`config.mk`:
```
export PLATFORM = asap7
export DESIGN_NAME = sparse_map_encoder_flat
export DESIGN_NICKNAME = d
export VERILOG_FILES = /design/src/rtl/sparse_map_encoder_pkg.sv /design/src/rtl/sparse_map_encoder_if.sv /design/src/rtl/sparse_map_encoder_packer.sv /design/src/rtl/sparse_map_encoder.sv /design/src/flat_wrapper.sv
export SDC_FILE = /design/constraint.sdc
export NUM_CORES = 2
export LEC_CHECK = 0
export BUFFER_PORTS_ARGS = -buffer_cell BUFx2_ASAP7_75t_R
export CAP_MARGIN = 20
export CELL_PAD_IN_SITES_DETAIL_PLACEMENT = 1
export CELL_PAD_IN_SITES_GLOBAL_PLACEMENT = 2
export CORE_MARGIN = 1
export CORE_UTILIZATION = 37
export CORNER = TC
export DETAILED_ROUTE_END_ITERATION = 8
export PLACE_DENSITY_LB_ADDON = 0.3
export SLEW_MARGIN = 40
export SYNTH_ARGS = -nofsm -noshare
export SYNTH_HDL_FRONTEND = slang
export SYNTH_SLANG_ARGS = --single-unit
```
`constraint.sdc`:
```
# times in ps, capacitances in fF
create_clock -name clk -period 1085 [get_ports clk]
set_clock_uncertainty 5 [all_clocks]
set_input_delay 108.5 -clock clk [delete_from_list [all_inputs] [get_ports clk]]
set_output_delay 108.5 -clock clk [all_outputs]
set_load 1 [all_outputs]
```
`src/rtl/sparse_map_encoder_pkg.sv`:
```
// ---------------------------------------------------------------------------
// sme_pkg -- shared types and helpers for sparse_map_encoder.
//
// Contents:
//   sme_state_t    : controller states (IDLE .. SM_REQ)
//   CMD_WR         : memory-port burst write command
//   ceil_div()     : integer ceiling division used for word counts
//   group_px()     : G, pixels (and map bits) per group
//   map_words()    : words needed to store one group's map
//   max_px_words() : words needed for a fully dense group
//   DEF_*          : derived constants for the default parameter set
// ---------------------------------------------------------------------------
package sme_pkg;

    typedef enum logic [2:0] {
        IDLE    = 3'd0,
        COLLECT = 3'd1,
        ENCODE  = 3'd2,
        PX_BUF  = 3'd3,
        PX_REQ  = 3'd4,
        SM_BUF  = 3'd5,
        SM_REQ  = 3'd6
    } sme_state_t;

    localparam logic [3:0] CMD_WR = 4'h1;

    function automatic int ceil_div(input int a, input int b);
        return (a + b - 1) / b;
    endfunction

    function automatic int group_px(input int lanes, input int beats);
        return lanes * beats;
    endfunction

    function automatic int map_words(input int g, input int mem_w);
        return ceil_div(g, mem_w);
    endfunction

    function automatic int max_px_words(input int g, input int px_w, input int mem_w);
        return ceil_div(g * px_w, mem_w);
    endfunction

    localparam int DEF_G            = group_px(8, 2);
    localparam int DEF_MAP_WORDS    = map_words(DEF_G, 32);
    localparam int DEF_MAX_PX_WORDS = max_px_words(DEF_G, 8, 32);

endpackage

```
`src/rtl/sparse_map_encoder_if.sv`:
```
// ---------------------------------------------------------------------------
// sparse_map_encoder_if -- upstream pixel stream plus PRE memory-port write
// handshake for sparse_map_encoder.
//
// Signals:
//   din/din_vld/din_rdy : pixel beats, accepted when din_vld & din_rdy
//   mem_wr_buf/mem_wdata: one write-buffer word per cycle
//   mem_req/mem_cmd/mem_addr/mem_len : burst request, held until mem_gnt
//   mem_gnt             : one-cycle grant from the memory controller
//
// Modports:
//   master : the encoder (consumes pixels, drives the memory port)
//   slave  : the environment (pixel source + memory controller)
// ---------------------------------------------------------------------------
interface sparse_map_encoder_if #(
    parameter int PX_W   = 8,
    parameter int LANES  = 8,
    parameter int MEM_W  = 32,
    parameter int ADDR_W = 32
);
    logic [LANES*PX_W-1:0] din;
    logic                  din_vld;
    logic                  din_rdy;
    logic                  mem_wr_buf;
    logic [MEM_W-1:0]      mem_wdata;
    logic                  mem_req;
    logic [3:0]            mem_cmd;
    logic [ADDR_W-1:0]     mem_addr;
    logic [7:0]            mem_len;
    logic                  mem_gnt;

    modport master (
        input  din, din_vld, mem_gnt,
        output din_rdy, mem_wr_buf, mem_wdata, mem_req, mem_cmd, mem_addr, mem_len
    );

    modport slave (
        output din, din_vld, mem_gnt,
        input  din_rdy, mem_wr_buf, mem_wdata, mem_req, mem_cmd, mem_addr, mem_len
    );
endinterface

```
`src/rtl/sparse_map_encoder_packer.sv`:
```
// ---------------------------------------------------------------------------
// sme_packer -- combinational G-input sparse compaction.
//
// Ports:
//   pix        in  G*PX_W  group pixels, pixel k at [k*PX_W +: PX_W]
//   thresh     in  PX_W    a pixel counts as non-zero when pix > thresh
//   map        out G       per-pixel non-zero bitmap
//   nnz        out NNZ_W   popcount of map
//   packed_px  out OUT_W   non-zero pixels in ascending k, first at bit 0,
//                          upper bits zero
//
// Each non-zero pixel lands in the slot given by the count of non-zero
// pixels below it (running prefix count).
// ---------------------------------------------------------------------------
module sme_packer #(
    parameter int PX_W  = 8,
    parameter int G     = 16,
    parameter int OUT_W = 128,
    parameter int NNZ_W = $clog2(G + 1)
) (
    input  logic [G*PX_W-1:0] pix,
    input  logic [PX_W-1:0]   thresh,
    output logic [G-1:0]      map,
    output logic [NNZ_W-1:0]  nnz,
    output logic [OUT_W-1:0]  packed_px
);

    for (genvar gi = 0; gi < G; gi++) begin : g_map
        assign map[gi] = (pix[gi*PX_W +: PX_W] > thresh);
    end

    always_comb begin
        logic [NNZ_W-1:0] cnt;
        cnt       = '0;
        packed_px = '0;
        for (int k = 0; k < G; k++) begin
            if (map[k]) begin
                packed_px[cnt*PX_W +: PX_W] = pix[k*PX_W +: PX_W];
                cnt = cnt + NNZ_W'(1);
            end
        end
        nnz = cnt;
    end

endmodule

```
`src/rtl/sparse_map_encoder.sv`:
```
// ---------------------------------------------------------------------------
// sparse_map_encoder -- PRE-path sparse-map encoder.
//
// Collects BEATS beats of LANES pixels, builds a non-zero bitmap, packs the
// non-zero pixels densely and writes two bursts per group through the
// memory port: packed pixels (skipped when the group is all zero), then the
// zero-padded map. Pointers advance per group and wrap modulo 2^ADDR_W.
//
// Ports:
//   clk, rst            clock; asynchronous active-high reset
//   start               one-cycle pulse, loads config in IDLE
//   cfg_px_base         byte base of packed-pixel region
//   cfg_map_base        byte base of map region
//   cfg_num_groups      groups per frame (0 = done immediately)
//   cfg_thresh          only with SME_ZERO_THRESH_EN: pixels <= thresh are
//                       treated as zero
//   bus                 sparse_map_encoder_if.master (pixel stream + memory)
//   busy                high from start up to and including the done pulse
//   done                one-cycle pulse at end of frame
//
// Build option: define SME_ZERO_THRESH_EN to add cfg_thresh.
// ---------------------------------------------------------------------------
module sparse_map_encoder
    import sme_pkg::*;
#(
    parameter int PX_W   = 8,
    parameter int LANES  = 8,
    parameter int BEATS  = 2,
    parameter int MEM_W  = 32,
    parameter int ADDR_W = 32
) (
    input  logic              clk,
    input  logic              rst,
    input  logic              start,
    input  logic [ADDR_W-1:0] cfg_px_base,
    input  logic [ADDR_W-1:0] cfg_map_base,
    input  logic [15:0]       cfg_num_groups,
`ifdef SME_ZERO_THRESH_EN
    input  logic [PX_W-1:0]   cfg_thresh,
`endif
    sparse_map_encoder_if.master bus,
    output logic              busy,
    output logic              done
);

    localparam int G            = group_px(LANES, BEATS);
    localparam int BEAT_PX_W    = LANES * PX_W;
    localparam int PPW          = MEM_W / PX_W;
    localparam int MAP_WORDS    = map_words(G, MEM_W);
    localparam int MAX_PX_WORDS = max_px_words(G, PX_W, MEM_W);
    localparam int PK_W         = MAX_PX_WORDS * MEM_W;
    localparam int MAP_PAD_W    = MAP_WORDS * MEM_W;
    localparam int NNZ_W        = $clog2(G + 1);
    localparam int BEAT_W       = (BEATS > 1) ? $clog2(BEATS) : 1;
    localparam int WORD_BYTES   = MEM_W / 8;

    sme_state_t state_reg, state_next;

    logic [BEAT_W-1:0]    beat_cnt_reg;
    logic [BEAT_PX_W-1:0] beat_buf_reg [BEATS];
    logic [G*PX_W-1:0]    pix_flat;
    logic [MAP_PAD_W-1:0] map_reg;
    logic [PK_W-1:0]      packed_reg;
    logic [8:0]           px_words_reg;
    logic [8:0]           word_idx_reg;
    logic [ADDR_W-1:0]    px_ptr_reg;
    logic [ADDR_W-1:0]    map_ptr_reg;
    logic [15:0]          grp_cnt_reg;
    logic                 busy_reg;
    logic                 done_reg;
    logic [PX_W-1:0]      thresh_use;

    logic [G-1:0]         map_c;
    logic [NNZ_W-1:0]     nnz_c;
    logic [PK_W-1:0]      packed_c;
    logic [8:0]           px_words_c;

`ifdef SME_ZERO_THRESH_EN
    logic [PX_W-1:0] thresh_reg;

    always_ff @(posedge clk or posedge rst) begin
        if (rst) begin
            thresh_reg <= '0;
        end else if (state_reg == IDLE && start) begin
            thresh_reg <= cfg_thresh;
        end
    end

    assign thresh_use = thresh_reg;
`else
    // Strictly-greater-than zero is the same test as non-zero.
    assign thresh_use = '0;
`endif

    // Beat slot b holds pixels b*LANES .. b*LANES+LANES-1.
    for (genvar gi = 0; gi < BEATS; gi++) begin : g_flat
        assign pix_flat[gi*BEAT_PX_W +: BEAT_PX_W] = beat_buf_reg[gi];
    end

    sme_packer #(
        .PX_W  (PX_W),
        .G     (G),
        .OUT_W (PK_W),
        .NNZ_W (NNZ_W)
    ) u_packer (
        .pix       (pix_flat),
        .thresh    (thresh_use),
        .map       (map_c),
        .nnz       (nnz_c),
        .packed_px (packed_c)
    );

    assign px_words_c = 9'((32'(nnz_c) + PPW - 1) / PPW);

    always_ff @(posedge clk or posedge rst) begin
        if (rst) begin
            state_reg <= IDLE;
        end else begin
            state_reg <= state_next;
        end
    end

    always_comb begin
        state_next      = state_reg;
        bus.din_rdy     = 1'b0;
        bus.mem_wr_buf  = 1'b0;
        bus.mem_wdata   = '0;
        bus.mem_req     = 1'b0;
        bus.mem_cmd     = 4'h0;
        bus.mem_addr    = '0;
        bus.mem_len     = 8'h00;

        case (state_reg)
            IDLE: begin
                if (start && cfg_num_groups != 16'd0) state_next = COLLECT;
            end
            COLLECT: begin
                bus.din_rdy = 1'b1;
                if (bus.din_vld && beat_cnt_reg == BEAT_W'(BEATS - 1)) state_next = ENCODE;
            end
            ENCODE: begin
                state_next = (nnz_c == '0) ? SM_BUF : PX_BUF;
            end
            PX_BUF: begin
                bus.mem_wr_buf = 1'b1;
                bus.mem_wdata  = packed_reg[word_idx_reg*MEM_W +: MEM_W];
                if (word_idx_reg == px_words_reg - 9'd1) state_next = PX_REQ;
            end
            PX_REQ: begin
                bus.mem_req  = 1'b1;
                bus.mem_cmd  = CMD_WR;
                bus.mem_addr = px_ptr_reg;
                bus.mem_len  = 8'(px_words_reg - 9'd1);
                if (bus.mem_gnt) state_next = SM_BUF;
            end
            SM_BUF: begin
                bus.mem_wr_buf = 1'b1;
                bus.mem_wdata  = map_reg[word_idx_reg*MEM_W +: MEM_W];
                if (word_idx_reg == 9'(MAP_WORDS - 1)) state_next = SM_REQ;
            end
            SM_REQ: begin
                bus.mem_req  = 1'b1;
                bus.mem_cmd  = CMD_WR;
                bus.mem_addr = map_ptr_reg;
                bus.mem_len  = 8'(MAP_WORDS - 1);
                if (bus.mem_gnt) state_next = (grp_cnt_reg == 16'd1) ? IDLE : COLLECT;
            end
            default: state_next = IDLE;
        endcase
    end

    always_ff @(posedge clk or posedge rst) begin
        if (rst) begin
            beat_cnt_reg <= '0;
            for (int b = 0; b < BEATS; b++) beat_buf_reg[b] <= '0;
            map_reg      <= '0;
            packed_reg   <= '0;
            px_words_reg <= '0;
            word_idx_reg <= '0;
            px_ptr_reg   <= '0;
            map_ptr_reg  <= '0;
            grp_cnt_reg  <= '0;
            busy_reg     <= 1'b0;
            done_reg     <= 1'b0;
        end else begin
            done_reg <= 1'b0;
            // busy covers the done cycle, then drops unless a new frame starts.
            if (done_reg) busy_reg <= 1'b0;

            case (state_reg)
                IDLE: begin
                    if (start) begin
                        px_ptr_reg   <= cfg_px_base;
                        map_ptr_reg  <= cfg_map_base;
                        grp_cnt_reg  <= cfg_num_groups;
                        beat_cnt_reg <= '0;
                        busy_reg     <= 1'b1;
                        if (cfg_num_groups == 16'd0) done_reg <= 1'b1;
                    end
                end
                COLLECT: begin
                    if (bus.din_vld) begin
                        for (int b = 0; b < BEATS; b++) begin
                            if (beat_cnt_reg == BEAT_W'(b)) beat_buf_reg[b] <= bus.din;
                        end
                        beat_cnt_reg <= (beat_cnt_reg == BEAT_W'(BEATS - 1)) ?
                                        '0 : beat_cnt_reg + BEAT_W'(1);
                    end
                end
                ENCODE: begin
                    map_reg      <= MAP_PAD_W'(map_c);
                    packed_reg   <= packed_c;
                    px_words_reg <= px_words_c;
                    word_idx_reg <= '0;
                end
                PX_BUF: begin
                    word_idx_reg <= (word_idx_reg == px_words_reg - 9'd1) ?
                                    '0 : word_idx_reg + 9'd1;
                end
                PX_REQ: begin
                    if (bus.mem_gnt) begin
                        px_ptr_reg <= px_ptr_reg +
                                      ADDR_W'(px_words_reg) * ADDR_W'(WORD_BYTES);
                    end
                end
                SM_BUF: begin
                    word_idx_reg <= (word_idx_reg == 9'(MAP_WORDS - 1)) ?
                                    '0 : word_idx_reg + 9'd1;
                end
                SM_REQ: begin
                    if (bus.mem_gnt) begin
                        map_ptr_reg <= map_ptr_reg + ADDR_W'(MAP_WORDS * WORD_BYTES);
                        grp_cnt_reg <= grp_cnt_reg - 16'd1;
                        if (grp_cnt_reg == 16'd1) done_reg <= 1'b1;
                    end
                end
                default: ;
            endcase
        end
    end

    assign busy = busy_reg;
    assign done = done_reg;

endmodule

```
`src/flat_wrapper.sv`:
```
// flat-port wrapper written by rule: the top's interface ports become plain ports
module sparse_map_encoder_flat import sme_pkg::*;
#(
    parameter int PX_W   = 8,
    parameter int LANES  = 8,
    parameter int BEATS  = 2,
    parameter int MEM_W  = 32,
    parameter int ADDR_W = 32
)
  (clk, rst, start, cfg_px_base, cfg_map_base, cfg_num_groups, busy, done, bus_din, bus_din_vld, bus_mem_gnt, bus_din_rdy, bus_mem_wr_buf, bus_mem_wdata, bus_mem_req, bus_mem_cmd, bus_mem_addr, bus_mem_len);
  sparse_map_encoder_if #(.PX_W(PX_W), .LANES(LANES), .MEM_W(MEM_W), .ADDR_W(ADDR_W)) bus_i ();
  input  logic clk;
  input  logic rst;
  input  logic start;
  input  logic [ADDR_W-1:0] cfg_px_base;
  input  logic [ADDR_W-1:0] cfg_map_base;
  input  logic [15:0] cfg_num_groups;
  output logic busy;
  output logic done;
  input wire logic [$bits(bus_i.din)-1:0] bus_din;
  input wire logic [$bits(bus_i.din_vld)-1:0] bus_din_vld;
  input wire logic [$bits(bus_i.mem_gnt)-1:0] bus_mem_gnt;
  output wire logic [$bits(bus_i.din_rdy)-1:0] bus_din_rdy;
  output wire logic [$bits(bus_i.mem_wr_buf)-1:0] bus_mem_wr_buf;
  output wire logic [$bits(bus_i.mem_wdata)-1:0] bus_mem_wdata;
  output wire logic [$bits(bus_i.mem_req)-1:0] bus_mem_req;
  output wire logic [$bits(bus_i.mem_cmd)-1:0] bus_mem_cmd;
  output wire logic [$bits(bus_i.mem_addr)-1:0] bus_mem_addr;
  output wire logic [$bits(bus_i.mem_len)-1:0] bus_mem_len;
  assign bus_i.din = bus_din;
  assign bus_i.din_vld = bus_din_vld;
  assign bus_i.mem_gnt = bus_mem_gnt;
  assign bus_din_rdy = bus_i.din_rdy;
  assign bus_mem_wr_buf = bus_i.mem_wr_buf;
  assign bus_mem_wdata = bus_i.mem_wdata;
  assign bus_mem_req = bus_i.mem_req;
  assign bus_mem_cmd = bus_i.mem_cmd;
  assign bus_mem_addr = bus_i.mem_addr;
  assign bus_mem_len = bus_i.mem_len;
  sparse_map_encoder #(.PX_W(PX_W), .LANES(LANES), .BEATS(BEATS), .MEM_W(MEM_W), .ADDR_W(ADDR_W)) u_core (.clk(clk), .rst(rst), .start(start), .cfg_px_base(cfg_px_base), .cfg_map_base(cfg_map_base), .cfg_num_groups(cfg_num_groups), .bus(bus_i), .busy(busy), .done(done));
endmodule
```
`asap7_excerpts/config.mk`:
```
# Excerpt of asap7/config.mk
# A value set with ?= is a default, which the design's own settings replace.
export DONT_USE_CELLS          = *x1p*_ASAP7* *xp*_ASAP7*
export DONT_USE_CELLS          += SDF* ICG*
export PLACE_DENSITY ?= 0.60
export MIN_ROUTING_LAYER       ?= M2
export MIN_CLK_ROUTING_LAYER   ?= M4
export MAX_ROUTING_LAYER       ?= M7
```
`asap7_excerpts/tech.lef`:
```
# Excerpt of asap7/lef/asap7_tech_1x_201209.lef
LAYER M1
  TYPE ROUTING ;
  DIRECTION VERTICAL ;
  PITCH 0.036 ;
  WIDTH 0.018 ;
END M1
LAYER M2
  TYPE ROUTING ;
  DIRECTION HORIZONTAL ;
  WIDTH 0.018 ;
  PITCH 0.045 0.036 ;
END M2
LAYER M3
  TYPE ROUTING ;
  DIRECTION VERTICAL ;
  PITCH 0.036 ;
  WIDTH 0.018 ;
END M3
LAYER M4
  TYPE ROUTING ;
  DIRECTION HORIZONTAL ;
  PITCH 0.048 ;
  WIDTH 0.024 ;
END M4
LAYER M5
  TYPE ROUTING ;
  DIRECTION VERTICAL ;
  PITCH 0.048 ;
  WIDTH 0.024 ;
END M5
LAYER M6
  TYPE ROUTING ;
  DIRECTION HORIZONTAL ;
  PITCH 0.064 ;
  WIDTH 0.032 ;
END M6
LAYER M7
  TYPE ROUTING ;
  DIRECTION VERTICAL ;
  PITCH 0.064 ;
  WIDTH 0.032 ;
  TYPE ROUTING ;
  DIRECTION VERTICAL ;
END M7
# Excerpt of asap7/lef/asap7sc7p5t_28_R_1x_220121a.lef
SITE asap7sc7p5t
  CLASS CORE ;
  SIZE 0.054 BY 0.270 ;
END asap7sc7p5t
```
`asap7_excerpts/setRC.tcl`:
```
# Excerpt of asap7/setRC.tcl
# Resistance in kohm and capacitance in fF, per um of wire. Final timing uses extracted values instead.
set_layer_rc -layer M2 -resistance 4.62311E-02 -capacitance 1.84542E-01
set_layer_rc -layer M3 -resistance 3.63251E-02 -capacitance 1.53955E-01
set_layer_rc -layer M4 -resistance 2.03083E-02 -capacitance 1.89434E-01
set_layer_rc -layer M5 -resistance 1.93005E-02 -capacitance 1.71593E-01
set_layer_rc -layer M6 -resistance 1.18619E-02 -capacitance 1.76146E-01
set_layer_rc -layer M7 -resistance 1.25311E-02 -capacitance 1.47030E-01
set_wire_rc -signal -resistance 3.23151E-02 -capacitance 1.73323E-01
set_wire_rc -clock -resistance 5.13971E-02 -capacitance 1.44549E-01
```
`asap7_excerpts/cells.lib`:
```
/* An excerpt, not the whole library; the values are those that the flow read. Cells: for some kinds
   of gate, the type with the most instances after synthesis. Some cells of the worst setup path
   after layout are included. Delay tables are given for some arcs of that path, cut to the rows and
   columns near its slews and loads. Of an arc's conditions, only those that set its delay on the
   path are kept. Units and nominal conditions, the same in each file, are given once. Everything
   else is left out. */
/* asap7/lib/NLDM/asap7sc7p5t_AO_RVT_TT_nldm_211120.lib.gz */
library (asap7sc7p5t_AO_RVT_TT_nldm_211120) {
  delay_model : table_lookup;
  capacitive_load_unit (1,ff);
  leakage_power_unit : "1pW";
  time_unit : "1ps";
  voltage_unit : "1V";
  input_threshold_pct_fall : 50;
  input_threshold_pct_rise : 50;
  nom_temperature : 25;
  nom_voltage : 0.7;
  output_threshold_pct_fall : 50;
  output_threshold_pct_rise : 50;
  slew_lower_threshold_pct_fall : 10;
  slew_lower_threshold_pct_rise : 10;
  slew_upper_threshold_pct_fall : 90;
  slew_upper_threshold_pct_rise : 90;
  operating_conditions (PVT_0P7V_25C) {
    process : 1;
    temperature : 25;
    voltage : 0.7;
  }
  lu_table_template (delay_template_7x7_x1) {
    variable_1 : input_net_transition;
    variable_2 : total_output_net_capacitance;
  }
  cell (AOI21x1_ASAP7_75t_R) {
    area : 0.11664;
    pin (Y) {
      direction : output;
      function : "(!A1 * !B) + (!A2 * !B)";
      timing () {
        related_pin : "B";
        timing_sense : negative_unate;
        timing_type : combinational;
        when : "(A1 * !A2)";
        cell_fall (delay_template_7x7_x1) {
          index_1 ("20, 40, 80, 160");
          index_2 ("2.88, 5.76, 11.52");
          values ( \
            "17.3159, 24.5138, 38.6495", \
            "23.159, 31.7754, 45.9512", \
            "31.1132, 42.687, 60.04", \
            "41.7535, 57.5629, 81.4215" \
          );
        }
      }
    }
    pin (A1) {
      direction : input;
      capacitance : 1.11252;
    }
    pin (A2) {
      direction : input;
      capacitance : 0.963289;
    }
    pin (B) {
      direction : input;
      capacitance : 1.13437;
    }
  }
}
/* asap7/lib/NLDM/asap7sc7p5t_OA_RVT_TT_nldm_211120.lib.gz */
library (asap7sc7p5t_OA_RVT_TT_nldm_211120) {
  lu_table_template (delay_template_7x7_x1) {
    variable_1 : input_net_transition;
    variable_2 : total_output_net_capacitance;
  }
  cell (OA21x2_ASAP7_75t_R) {
    area : 0.10206;
    leakage_power () {
      value : 177.822;
    }
    pin (Y) {
      direction : output;
      function : "(A1 * B) + (A2 * B)";
    }
    pin (A1) {
      direction : input;
      capacitance : 0.554684;
    }
    pin (A2) {
      direction : input;
      capacitance : 0.584891;
    }
    pin (B) {
      direction : input;
      capacitance : 0.572654;
    }
  }
  cell (OAI22x1_ASAP7_75t_R) {
    area : 0.1458;
    pin (Y) {
      direction : output;
      function : "(!A1 * !A2) + (!B1 * !B2)";
      timing () {
        related_pin : "B1";
        timing_sense : negative_unate;
        timing_type : combinational;
        when : "(A1 * A2 * !B2)";
        cell_rise (delay_template_7x7_x1) {
          index_1 ("5, 10, 20");
          index_2 ("0.72, 1.44");
          values ( \
            "12.1589, 14.997", \
            "13.4976, 16.3431", \
            "16.0716, 18.9829" \
          );
        }
      }
    }
    pin (A1) {
      direction : input;
      capacitance : 1.07027;
    }
    pin (A2) {
      direction : input;
      capacitance : 1.2082;
    }
    pin (B1) {
      direction : input;
      capacitance : 0.978748;
    }
    pin (B2) {
      direction : input;
      capacitance : 1.12179;
    }
  }
}
/* asap7/lib/NLDM/asap7sc7p5t_SEQ_RVT_TT_nldm_220123.lib */
library (asap7sc7p5t_SEQ_RVT_TT_nldm_220123) {
  cell (DFFASRHQNx1_ASAP7_75t_R) {
    area : 0.37908;
    leakage_power () {
      value : 288.555;
    }
    pin (QN) {
      direction : output;
      function : "IQN";
    }
    pin (CLK) {
      direction : input;
      capacitance : 0.462899;
    }
    pin (D) {
      direction : input;
      capacitance : 0.561679;
    }
    pin (RESETN) {
      direction : input;
      capacitance : 0.73979;
    }
    pin (SETN) {
      direction : input;
      capacitance : 1.07945;
    }
    ff (IQN,IQNN) {
      clear : "!SETN";
      clocked_on : "CLK";
      next_state : "!D";
      preset : "!RESETN";
    }
  }
}
/* asap7/lib/NLDM/asap7sc7p5t_SIMPLE_RVT_TT_nldm_211120.lib.gz */
library (asap7sc7p5t_SIMPLE_RVT_TT_nldm_211120) {
  lu_table_template (delay_template_7x7_x1) {
    variable_1 : input_net_transition;
    variable_2 : total_output_net_capacitance;
  }
  cell (AND4x1_ASAP7_75t_R) {
    area : 0.10206;
    pin (Y) {
      direction : output;
      function : "(A * B * C * D)";
      timing () {
        related_pin : "B";
        timing_sense : positive_unate;
        timing_type : combinational;
        cell_rise (delay_template_7x7_x1) {
          index_1 ("40, 80");
          index_2 ("1.44, 2.88, 5.76");
          values ( \
            "39.8292, 46.6872, 59.0501", \
            "46.3338, 53.5603, 66.1227" \
          );
        }
      }
    }
    pin (A) {
      direction : input;
      capacitance : 0.59462;
    }
    pin (B) {
      direction : input;
      capacitance : 0.552521;
    }
    pin (C) {
      direction : input;
      capacitance : 0.549304;
    }
    pin (D) {
      direction : input;
      capacitance : 0.567779;
    }
  }
  cell (NAND2x1_ASAP7_75t_R) {
    area : 0.08748;
    leakage_power () {
      value : 91.2355;
    }
    pin (Y) {
      direction : output;
      function : "(!A) + (!B)";
    }
    pin (A) {
      direction : input;
      capacitance : 0.990183;
    }
    pin (B) {
      direction : input;
      capacitance : 0.990331;
    }
  }
  cell (OR3x1_ASAP7_75t_R) {
    area : 0.08748;
    pin (Y) {
      direction : output;
      function : "(A) + (B) + (C)";
      timing () {
        related_pin : "C";
        timing_sense : positive_unate;
        timing_type : combinational;
        cell_fall (delay_template_7x7_x1) {
          index_1 ("40, 80, 160");
          index_2 ("5.76, 11.52");
          values ( \
            "54.7112, 73.8859", \
            "60.5315, 79.814", \
            "69.3361, 88.8213" \
          );
        }
      }
    }
    pin (A) {
      direction : input;
      capacitance : 0.591509;
    }
    pin (B) {
      direction : input;
      capacitance : 0.553062;
    }
    pin (C) {
      direction : input;
      capacitance : 0.553348;
    }
  }
  cell (XNOR2x2_ASAP7_75t_R) {
    area : 0.16038;
    pin (Y) {
      direction : output;
      function : "(A * B) + (!A * !B)";
      timing () {
        related_pin : "A";
        timing_sense : positive_unate;
        timing_type : combinational;
        when : "B";
        cell_fall (delay_template_7x7_x1) {
          index_1 ("10, 20, 40, 80, 160");
          index_2 ("1.44, 2.88");
          values ( \
            "28.2114, 31.8405", \
            "30.7335, 34.3961", \
            "35.5789, 39.1884", \
            "43.2551, 47.0926", \
            "54.2038, 58.311" \
          );
        }
      }
      timing () {
        related_pin : "A";
        timing_sense : negative_unate;
        timing_type : combinational;
        when : "!B";
        cell_fall (delay_template_7x7_x1) {
          index_1 ("5, 10, 20, 40, 80, 160");
          index_2 ("1.44, 2.88");
          values ( \
            "33.7579, 37.3899", \
            "35.4331, 39.0641", \
            "38.5392, 42.1549", \
            "43.2003, 46.8208", \
            "49.7252, 53.332", \
            "58.8622, 62.4794" \
          );
        }
      }
    }
    pin (A) {
      direction : input;
      capacitance : 0.972655;
    }
    pin (B) {
      direction : input;
      capacitance : 0.940348;
    }
  }
}
```
### Word level (Yosys, flattened, before mapping)

Cells that the tools add are included.

* RAM bits: 0
* memories: 0
* bits in latches: 0
* bits in registers: 376
* input port bits: 149
* memory bits (read-only): 0
* output and inout port bits: 81
* logic and storage cells: 222

* eq/ne operators: 16
* reductions and logical operators: 19
* mux-type cells: 87
* div/mod/pow operators: 0
* shift operators: 32
* add/sub/neg operators: 38
* magnitude comparators: 16
* bitwise gates (word level): 1
* multipliers: 0

Operator list (number)
* 128-bit bitwise mux: 15
* 128-bit two-way mux: 15
* 8-bit by 34-bit variable shift with 128-bit output, first input constant: 15
* 8-bit by 34-bit variable part select with 128-bit output: 15
* 8-bit negator with 34-bit output: 15
* 32-bit case mux with 2 select lines: 4
* 8-bit by 1-bit greater-than comparator with 1-bit output, second input constant: 16
* 32-bit two-way mux: 4
* 128-bit by 15-bit variable part select with 32-bit output: 1
* 5-bit by 1-bit adder with 5-bit output, second input constant: 15
* 5-bit two-way mux: 15
* 32-bit by 11-bit adder with 32-bit output: 1
* 32-bit by 3-bit adder with 32-bit output, second input constant: 1
* 16-bit two-way mux: 2
* 16-bit case mux with 2 select lines: 1
* 32-bit by 15-bit variable part select with 32-bit output: 1
* 9-bit case mux with 3 select lines: 1
* 3-bit two-way mux: 7
* 3-bit case mux with 7 select lines: 1
* 9-bit two-way mux: 2
* 16-bit by 1-bit == test with 1-bit output, second input constant: 1
* 16-bit logical NOT: 1
* 1-bit two-way mux: 16
* 8-bit two-way mux: 2
* other kinds (24): 42

### Logic depth before layout (Yosys ltp)

* word-level depth: 35
* mapped depth: 25
* mapped depth without buffers: 17

### Hierarchy

From an unflattened synthesis, not the netlist that was laid out.

* cells, all modules: 3783
* area total of the unflattened synthesis: 481.242 um2

Modules (own cells, without submodules)
* sparse_map_encoder: times used 1, area each 301.194 um2, seq. area each 140.639 um2, cells an instance 2181
* sme_packer: times used 1, area each 180.048 um2, seq. area each 0.000 um2, cells an instance 1602

### Worst setup path before layout

No wires, ideal clock.

* path kind: reg-to-reg
* from: register u_core.beat_buf_reg[96] (netlist name)
* to: register u_core.packed_reg[14]
* clock period less this slack: 790.3 ps
* setup time: 27.2 ps
* path slack: 294.7 ps
* arrival: 758.1 ps
* stages on the path, launching flop included: 21
* path buffers: 3
* path through: DFFASRHQNx1 -> AND4x2 -> AND2x4 -> XNOR2x2 -> XNOR2x1 -> XOR2x2 -> XNOR2x2 -> XNOR2x2 -> XNOR2x1 -> BUFx3 -> XNOR2x1 -> OR4x1 -> BUFx3 -> AO21x2 -> OA211x2 -> BUFx6f -> OA31x2 -> XNOR2x1 -> OR4x1 -> OA211x2 -> OAI22x1

* cells in the longest elaborated chain, start to end: 26
* elaborated cells on any way between the ends: 80

RTL lines
* from (decl): line sparse_map_encoder.sv:60 `logic [BEAT_PX_W-1:0] beat_buf_reg [BEATS];`
* from (signal, indexed assignment): line sparse_map_encoder.sv:204 `if (beat_cnt_reg == BEAT_W'(b)) beat_buf_reg[b] <= bus.din;`
* 8-bit by 1-bit greater-than comparator with 1-bit output: line sparse_map_encoder_packer.sv:29 `assign map[gi] = (pix[gi*PX_W +: PX_W] > thresh);`
* 5-bit two-way mux: line sparse_map_encoder_packer.sv:37 `if (map[k]) begin`
* 5-bit by 1-bit adder with 5-bit output or 8-bit negator with 34-bit output (tied branches): line sparse_map_encoder_packer.sv:39, sparse_map_encoder_packer.sv:38
* 5-bit two-way mux (tied with other cells): line sparse_map_encoder_packer.sv:37
* 5-bit by 1-bit adder with 5-bit output (tied with other cells): line sparse_map_encoder_packer.sv:39 `cnt = cnt + NNZ_W'(1);`
* 5-bit two-way mux (tied with other cells): line sparse_map_encoder_packer.sv:37
* 5-bit by 1-bit adder with 5-bit output (tied with other cells): line sparse_map_encoder_packer.sv:39
* 5-bit two-way mux (tied with other cells): line sparse_map_encoder_packer.sv:37
* (+10 left out)
* 5-bit by 1-bit adder with 5-bit output (tied with other cells): line sparse_map_encoder_packer.sv:39
* 5-bit two-way mux (tied with other cells): line sparse_map_encoder_packer.sv:37
* 5-bit by 1-bit adder with 5-bit output (tied with other cells): line sparse_map_encoder_packer.sv:39
* 5-bit two-way mux (tied with other cells): line sparse_map_encoder_packer.sv:37
* 8-bit negator with 34-bit output or 128-bit bitwise mux (tied branches): line sparse_map_encoder_packer.sv:38 `packed_px[cnt*PX_W +: PX_W] = pix[k*PX_W +: PX_W];`
* 8-bit by 34-bit variable part select with 128-bit output (tied with other cells): line sparse_map_encoder_packer.sv:38
* 128-bit bitwise mux: line sparse_map_encoder_packer.sv:38
* 128-bit two-way mux (*): line sparse_map_encoder_packer.sv:37
* to (signal assigned): line sparse_map_encoder.sv:212 `packed_reg <= packed_c;`
* to (decl): line sparse_map_encoder.sv:63 `logic [PK_W-1:0] packed_reg;`

Every way passes the cells marked *; elsewhere a longest branch is shown, timed or not.
A chain may end at the register's enable or synchronous reset.

### Final worst setup path

* from: register u_core.beat_buf_reg[105] (netlist name)
* to: register u_core.packed_reg[84]

* cells in the longest elaborated chain, start to end: 24
* elaborated cells on any way between the ends: 73

RTL lines (line)
* 8-bit by 1-bit greater-than comparator with 1-bit output: sparse_map_encoder_packer.sv:29
* 5-bit two-way mux: sparse_map_encoder_packer.sv:37
* 5-bit by 1-bit adder with 5-bit output or 8-bit negator with 34-bit output (tied branches): sparse_map_encoder_packer.sv:39, sparse_map_encoder_packer.sv:38
* 5-bit two-way mux (tied with other cells): sparse_map_encoder_packer.sv:37
* 5-bit by 1-bit adder with 5-bit output (tied with other cells): sparse_map_encoder_packer.sv:39
* 5-bit two-way mux (tied with other cells): sparse_map_encoder_packer.sv:37
* 5-bit by 1-bit adder with 5-bit output (tied with other cells): sparse_map_encoder_packer.sv:39
* 5-bit two-way mux (tied with other cells): sparse_map_encoder_packer.sv:37
* (+8 left out)
* 5-bit by 1-bit adder with 5-bit output (tied with other cells): sparse_map_encoder_packer.sv:39
* 5-bit two-way mux (tied with other cells): sparse_map_encoder_packer.sv:37
* 5-bit by 1-bit adder with 5-bit output (tied with other cells): sparse_map_encoder_packer.sv:39
* 5-bit two-way mux (tied with other cells): sparse_map_encoder_packer.sv:37
* 8-bit negator with 34-bit output or 128-bit bitwise mux (tied branches): sparse_map_encoder_packer.sv:38
* 8-bit by 34-bit variable part select with 128-bit output (tied with other cells): sparse_map_encoder_packer.sv:38
* 128-bit bitwise mux: sparse_map_encoder_packer.sv:38
* 128-bit two-way mux (*): sparse_map_encoder_packer.sv:37

Marked as above.

### Cells and area after synthesis, for the excerpt's cell types

Cells by type
* OA21x2: number 549, total area 56.031 um2
* DFFASRHQNx1: number 371, total area 140.639 um2
* NAND2x1: number 336, total area 29.393 um2
* OR3x1: number 266, total area 23.270 um2
* AOI21x1: number 80, total area 9.331 um2
* AND4x1: number 72, total area 7.348 um2
* XNOR2x2: number 44, total area 7.057 um2
* OAI22x1: number 41, total area 5.978 um2
* types not in the excerpt (45): number 2052, total area 205.257 um2
* total: number 3811, total area 484.304 um2

### Slew, load and delay along the final worst setup path

Extracted parasitics: loads include the wires, and delays are computed at the effective capacitance, not at the whole load.

* path kind: reg-to-reg
* launch clock arrival: 101.3 ps

Arcs
* DFFASRHQNx1: pins CLK->QN, edges rise->rise, wire delay to the input 0.0 ps, slew at the input 17.8 ps, fanout 8, output load 7.41 fF, cell delay 89.6 ps
* AND4x1: pins B->Y, edges rise->rise, wire delay to the input 1.1 ps, slew at the input 80.0 ps, fanout 2, output load 1.71 fF, cell delay 47.6 ps
* AND2x2: pins B->Y, edges rise->rise, wire delay to the input 0.2 ps, slew at the input 24.6 ps, fanout 14, output load 11.50 fF, cell delay 44.6 ps
* XNOR2x2: pins A->Y, edges rise->fall, wire delay to the input 4.0 ps, slew at the input 60.4 ps, fanout 3, output load 2.81 fF, cell delay 49.9 ps
* XNOR2x2: pins A->Y, edges fall->fall, wire delay to the input 0.3 ps, slew at the input 17.5 ps, fanout 2, output load 2.26 fF, cell delay 32.1 ps
* XOR2x2: pins B->Y, edges fall->rise, wire delay to the input 0.2 ps, slew at the input 15.0 ps, fanout 4, output load 3.02 fF, cell delay 40.0 ps
* AO32x1: pins B2->Y, edges rise->rise, wire delay to the input 0.2 ps, slew at the input 19.6 ps, fanout 9, output load 9.63 fF, cell delay 62.2 ps
* AND4x2: pins A->Y, edges rise->rise, wire delay to the input 3.1 ps, slew at the input 95.6 ps, fanout 12, output load 11.74 fF, cell delay 79.2 ps
* AOI21x1: pins B->Y, edges rise->fall, wire delay to the input 0.5 ps, slew at the input 64.7 ps, fanout 9, output load 8.69 fF, cell delay 45.4 ps
* NAND2x1: pins A->Y, edges fall->rise, wire delay to the input 2.9 ps, slew at the input 66.0 ps, fanout 11, output load 9.22 fF, cell delay 66.4 ps
* AO221x1: pins B1->Y, edges rise->rise, wire delay to the input 1.5 ps, slew at the input 97.1 ps, fanout 4, output load 4.03 fF, cell delay 58.5 ps
* AO21x1: pins A1->Y, edges rise->rise, wire delay to the input 0.4 ps, slew at the input 44.1 ps, fanout 3, output load 2.78 fF, cell delay 32.6 ps
* AO33x2: pins A3->Y, edges rise->rise, wire delay to the input 0.3 ps, slew at the input 29.6 ps, fanout 24, output load 22.76 fF, cell delay 80.4 ps
* NAND2x1: pins A->Y, edges rise->fall, wire delay to the input 4.6 ps, slew at the input 115.7 ps, fanout 9, output load 6.76 fF, cell delay 46.2 ps
* AO21x1: pins A1->Y, edges fall->fall, wire delay to the input 0.4 ps, slew at the input 60.7 ps, fanout 11, output load 9.65 fF, cell delay 62.6 ps
* OR3x1: pins C->Y, edges fall->fall, wire delay to the input 4.7 ps, slew at the input 76.6 ps, fanout 8, output load 6.05 fF, cell delay 60.2 ps
* OA211x2: pins C->Y, edges fall->fall, wire delay to the input 1.3 ps, slew at the input 50.6 ps, fanout 1, output load 1.14 fF, cell delay 52.7 ps
* OAI22x1: pins B1->Y, edges fall->rise, wire delay to the input 0.1 ps, slew at the input 14.6 ps, fanout 1, output load 0.81 fF, cell delay 15.0 ps

* arrival: 1092.4 ps
* data required time: 1157.1 ps
* path slack: 64.7 ps

==> results.toml <==
[sta]
hold_ws_ps = 19.1
tightest_slew_ps = 199
hold_violations = 0
slew_headroom_pct = 37.8
setup_tns_ps = 0
drv_slew = 0
rsz0062_at_grt = "no"
setup-violations-final = 0
period_needed_ps = 1020
timing.fmax_ghz = 0.980
period_share_pct = 94.0

[placed_design]
io_buffer_count = 226
post_dp_cell_area_um2 = 510
place_congestion = 0.654
dpl.hpwl_mm = 14.4

[power_and_ir_drop]
combPwrFrac_pct = 53.5
finalPower_mw = 2.78
power_density_nw_per_um2 = 5300
p_seq_share_pct = 34.8
switchingPower_mw = 1.18
p_clk_share_pct = 11.7
max-vdd-ir-drop_mv = 1.56
p_sw_share_pct = 42.5
leakagePower_nw = 435
p_int_mw = 1.60

[min_path]
hp-class = "primary input to asynchronous set/reset pin"

[yosys]
synthAdderAreaFrac_pct = 0.259
synth_comb_area_leader = "compound AO/OA/AOI/OAI gates"
postSynthCellCount = 3811
synth_top_flop_cell = "DFFASRHQNx1"
ys_types = 53
yosysWarnings = 1
synth_xor_area_share_pct = 1.84
yosys.area_share.simple_pct = 24.8
synthArstFlopShare_pct = 100
syn_avg_cell_area_um2 = 0.127
synth_compound_area_share_pct = 37.1
ys_ff_latch = 371
syn-cell-area_um2 = 484
ys_seq_area_share_pct = 29.0

[clock_network]
clock_latency_ps = 104
cts.sinks = 371
cts-htree-levels = 1
cts_resized = 0
postCtsHoldBufs = 0
cts_tree = "done"
clk_pin_slew_ps = 18
root_buffer = "BUFx8"
cts_buffers = 23
cts_setup_buffers = 0
cts_buffer_depth = 3

[drt]
top_layer_used = "M7"
finalWirelength_mm = 18.9
m2Wirelength_mm = 7.17
drt_first_pass_iters = 6
drc = 0
vias = 44200
ant_nets = 0
route.m3.wl_mm = 8.77
drtIter0Drc = 1349
vias_per_cell = 9.77
dr_wl_m4_mm = 2.30
wire_per_inst_um = 4.18

[floorplan]
ios = 230
start_util_pct = 37.3
die_w_um = 38.2
die_h_um = 38.2
rows = 133
dieArea_um2 = 1460
core_um2 = 1300

[critical_path]
path_class = "flip-flop to flip-flop"
cp.required_ps = 1157
critPathMaxStageDelay_ps = 90
end_kind = "flip-flop"
slowest_stage = "DFFASRHQNx1"
cpLargestDelayFamily = "compound AO/OA/AOI/OAI gates"
worst_setup_path_start_kind = "flip-flop"
cp_max_fo = 24
crit_arrival_ps = 1092
rrSetupSlack_ps = 65
cp.buffers_inverters = 0
cp_cell_sequence = "AND4x1 -> AND2x2 -> XNOR2x2 -> XNOR2x2 -> XOR2x2 -> AO32x1 -> AND4x2 -> AOI21x1 -> NAND2x1 -> AO221x1 -> AO21x1 -> AO33x2 -> NAND2x1 -> AO21x1 -> OR3x1 -> OA211x2 -> OAI22x1"

[global_routing]
grt_usage_pct = 14.9
grt_pass1_wl_mm = 26.0
grt_max_degree = 130
gr-total-overflow = 0
grt_pass1_vias = 36400

[outcome]
status = "complete, no violations"

[layout]
diodes = 0
final_layout_size_suffix_gt1_share_pct = 39.4
nNetsFinal = 4320
syn2layout_area_growth_pct = 8.26
fin_area_um2 = 524

[flow_run]
max-cap-violations = 0
-- cells by family (layout without fill, tap and decap cells) --
kind of cell             after synthesis  in the layout
XOR/XNOR                              55             55
AO/OA/AOI/OAI                       1573           1573
other                                  2            374
adder cells (fa/ha/maj)                9              9
AND/OR/NAND/NOR                     1297           1297
flip-flops                           371            371
buffers and inverters                504            508
-- power by group through the flow --
| stage | Sequential (mW) | Combinational (mW) | Clock, mW |
|---|---|---|---|
| after floorplan | 0.828 | 1.26 | 0 |
| after global placement | 0.974 | 1.41 | 0 |
| after detailed placement | 0.976 | 1.44 | 0 |
| after CTS | 0.966 | 1.44 | 0.328 |
| after global routing | 0.975 | 1.54 | 0.341 |
| final | 0.968 | 1.49 | 0.325 |
-- cell usage after synthesis, drive strengths merged (38+ instances only) --
cell type	count	area, um^2
AND2	101	9.19
AND3	112	9.83
AND4	78	8.05
AO21	241	21.1
AOI21	80	9.33
AOI22	65	9.48
BUF	345	26.3
DFFASRHQN	371	141
INV	159	6.95
NAND2	342	30.3
NOR2	66	5.77
OA21	549	56.0
OA211	318	37.1
OA22	55	8.02
OA222	57	9.97
OAI21	79	9.21
OAI22	41	5.98
OR2	122	10.8
OR3	267	23.4
OR4	137	14.0
OR5	38	4.43
XNOR2	51	8.28
-- worst paths after layout --
| kind | start | endpoint | cells after the start |
|---|---|---|---|
| worst max register to register | u_core.beat_buf_reg[105] | u_core.packed_reg[84] | 17 |
| worst max-delay path | u_core.beat_buf_reg[105] | u_core.packed_reg[84] | 17 |
| worst min register to register | u_core.packed_reg[123] | u_core.packed_reg[123] | 1 |
| worst min-delay path | rst | u_core.grp_cnt_reg[6] | 2 |
| min in group clk | cfg_map_base[29] | u_core.map_ptr_reg[29] | 3 |
| max in group asynchronous | rst | u_core.packed_reg[115] | 6 |
-- cell usage in the layout, fill, tap and decap left out, drive strengths merged, types with 14 or more instances in the layout --
| cell type | n |
|---|---|
| NOR2 | 66 |
| OA211 | 318 |
| OAI22 | 41 |
| AO22 | 18 |
| OA22 | 55 |
| XNOR2 | 51 |
| OR2 | 122 |
| AND4 | 78 |
| NAND2 | 342 |
| AO221 | 14 |
| OA21 | 549 |
| AND5 | 20 |
| TIEHI | 371 |
| OR4 | 137 |
| OAI21 | 79 |
| AO32 | 25 |
| OR5 | 38 |
| OA222 | 57 |
| INV | 170 |
| AOI22 | 65 |
| AO21 | 241 |
| AND3 | 112 |
| DFFASRHQN | 371 |
| BUF | 334 |
| AOI21 | 80 |
| OR3 | 267 |
| AND2 | 101 |
-- area by class of cell --
class,count,area [um^2]
fillers,8091,773
multi-input cells,2934,310
flip-flops and latches,371,141
repair buffers,307,30.1
tie cells,374,16.4
well taps,333,9.71
clock buffers,27,7.67
inverters,159,7.07
clock inverters,15,2.45
-- per-layer routing --
metal | GRT usage, % | up-vias
M5 | 3.11 | 19
M6 | 0.140 | 10
M3 | 28.9 | 3562
M7 | 0 | -
M2 | 36.6 | 25600
M4 | 4.49 | 378
M1 | - | 14600
-- through the flow --
step / util [%] / setup WS, ps / std cells
CTS: 40.1 / 98.2 / 4503
global route: 40.4 / 51.4 / 4520
floorplan: - / 295 / 4183
finish: 40.4 / 64.7 / 4520
detailed placement: 39.3 / 103 / 4461
global placement: 38.9 / 110 / 4444
Power figures use the tool's default switching activity.
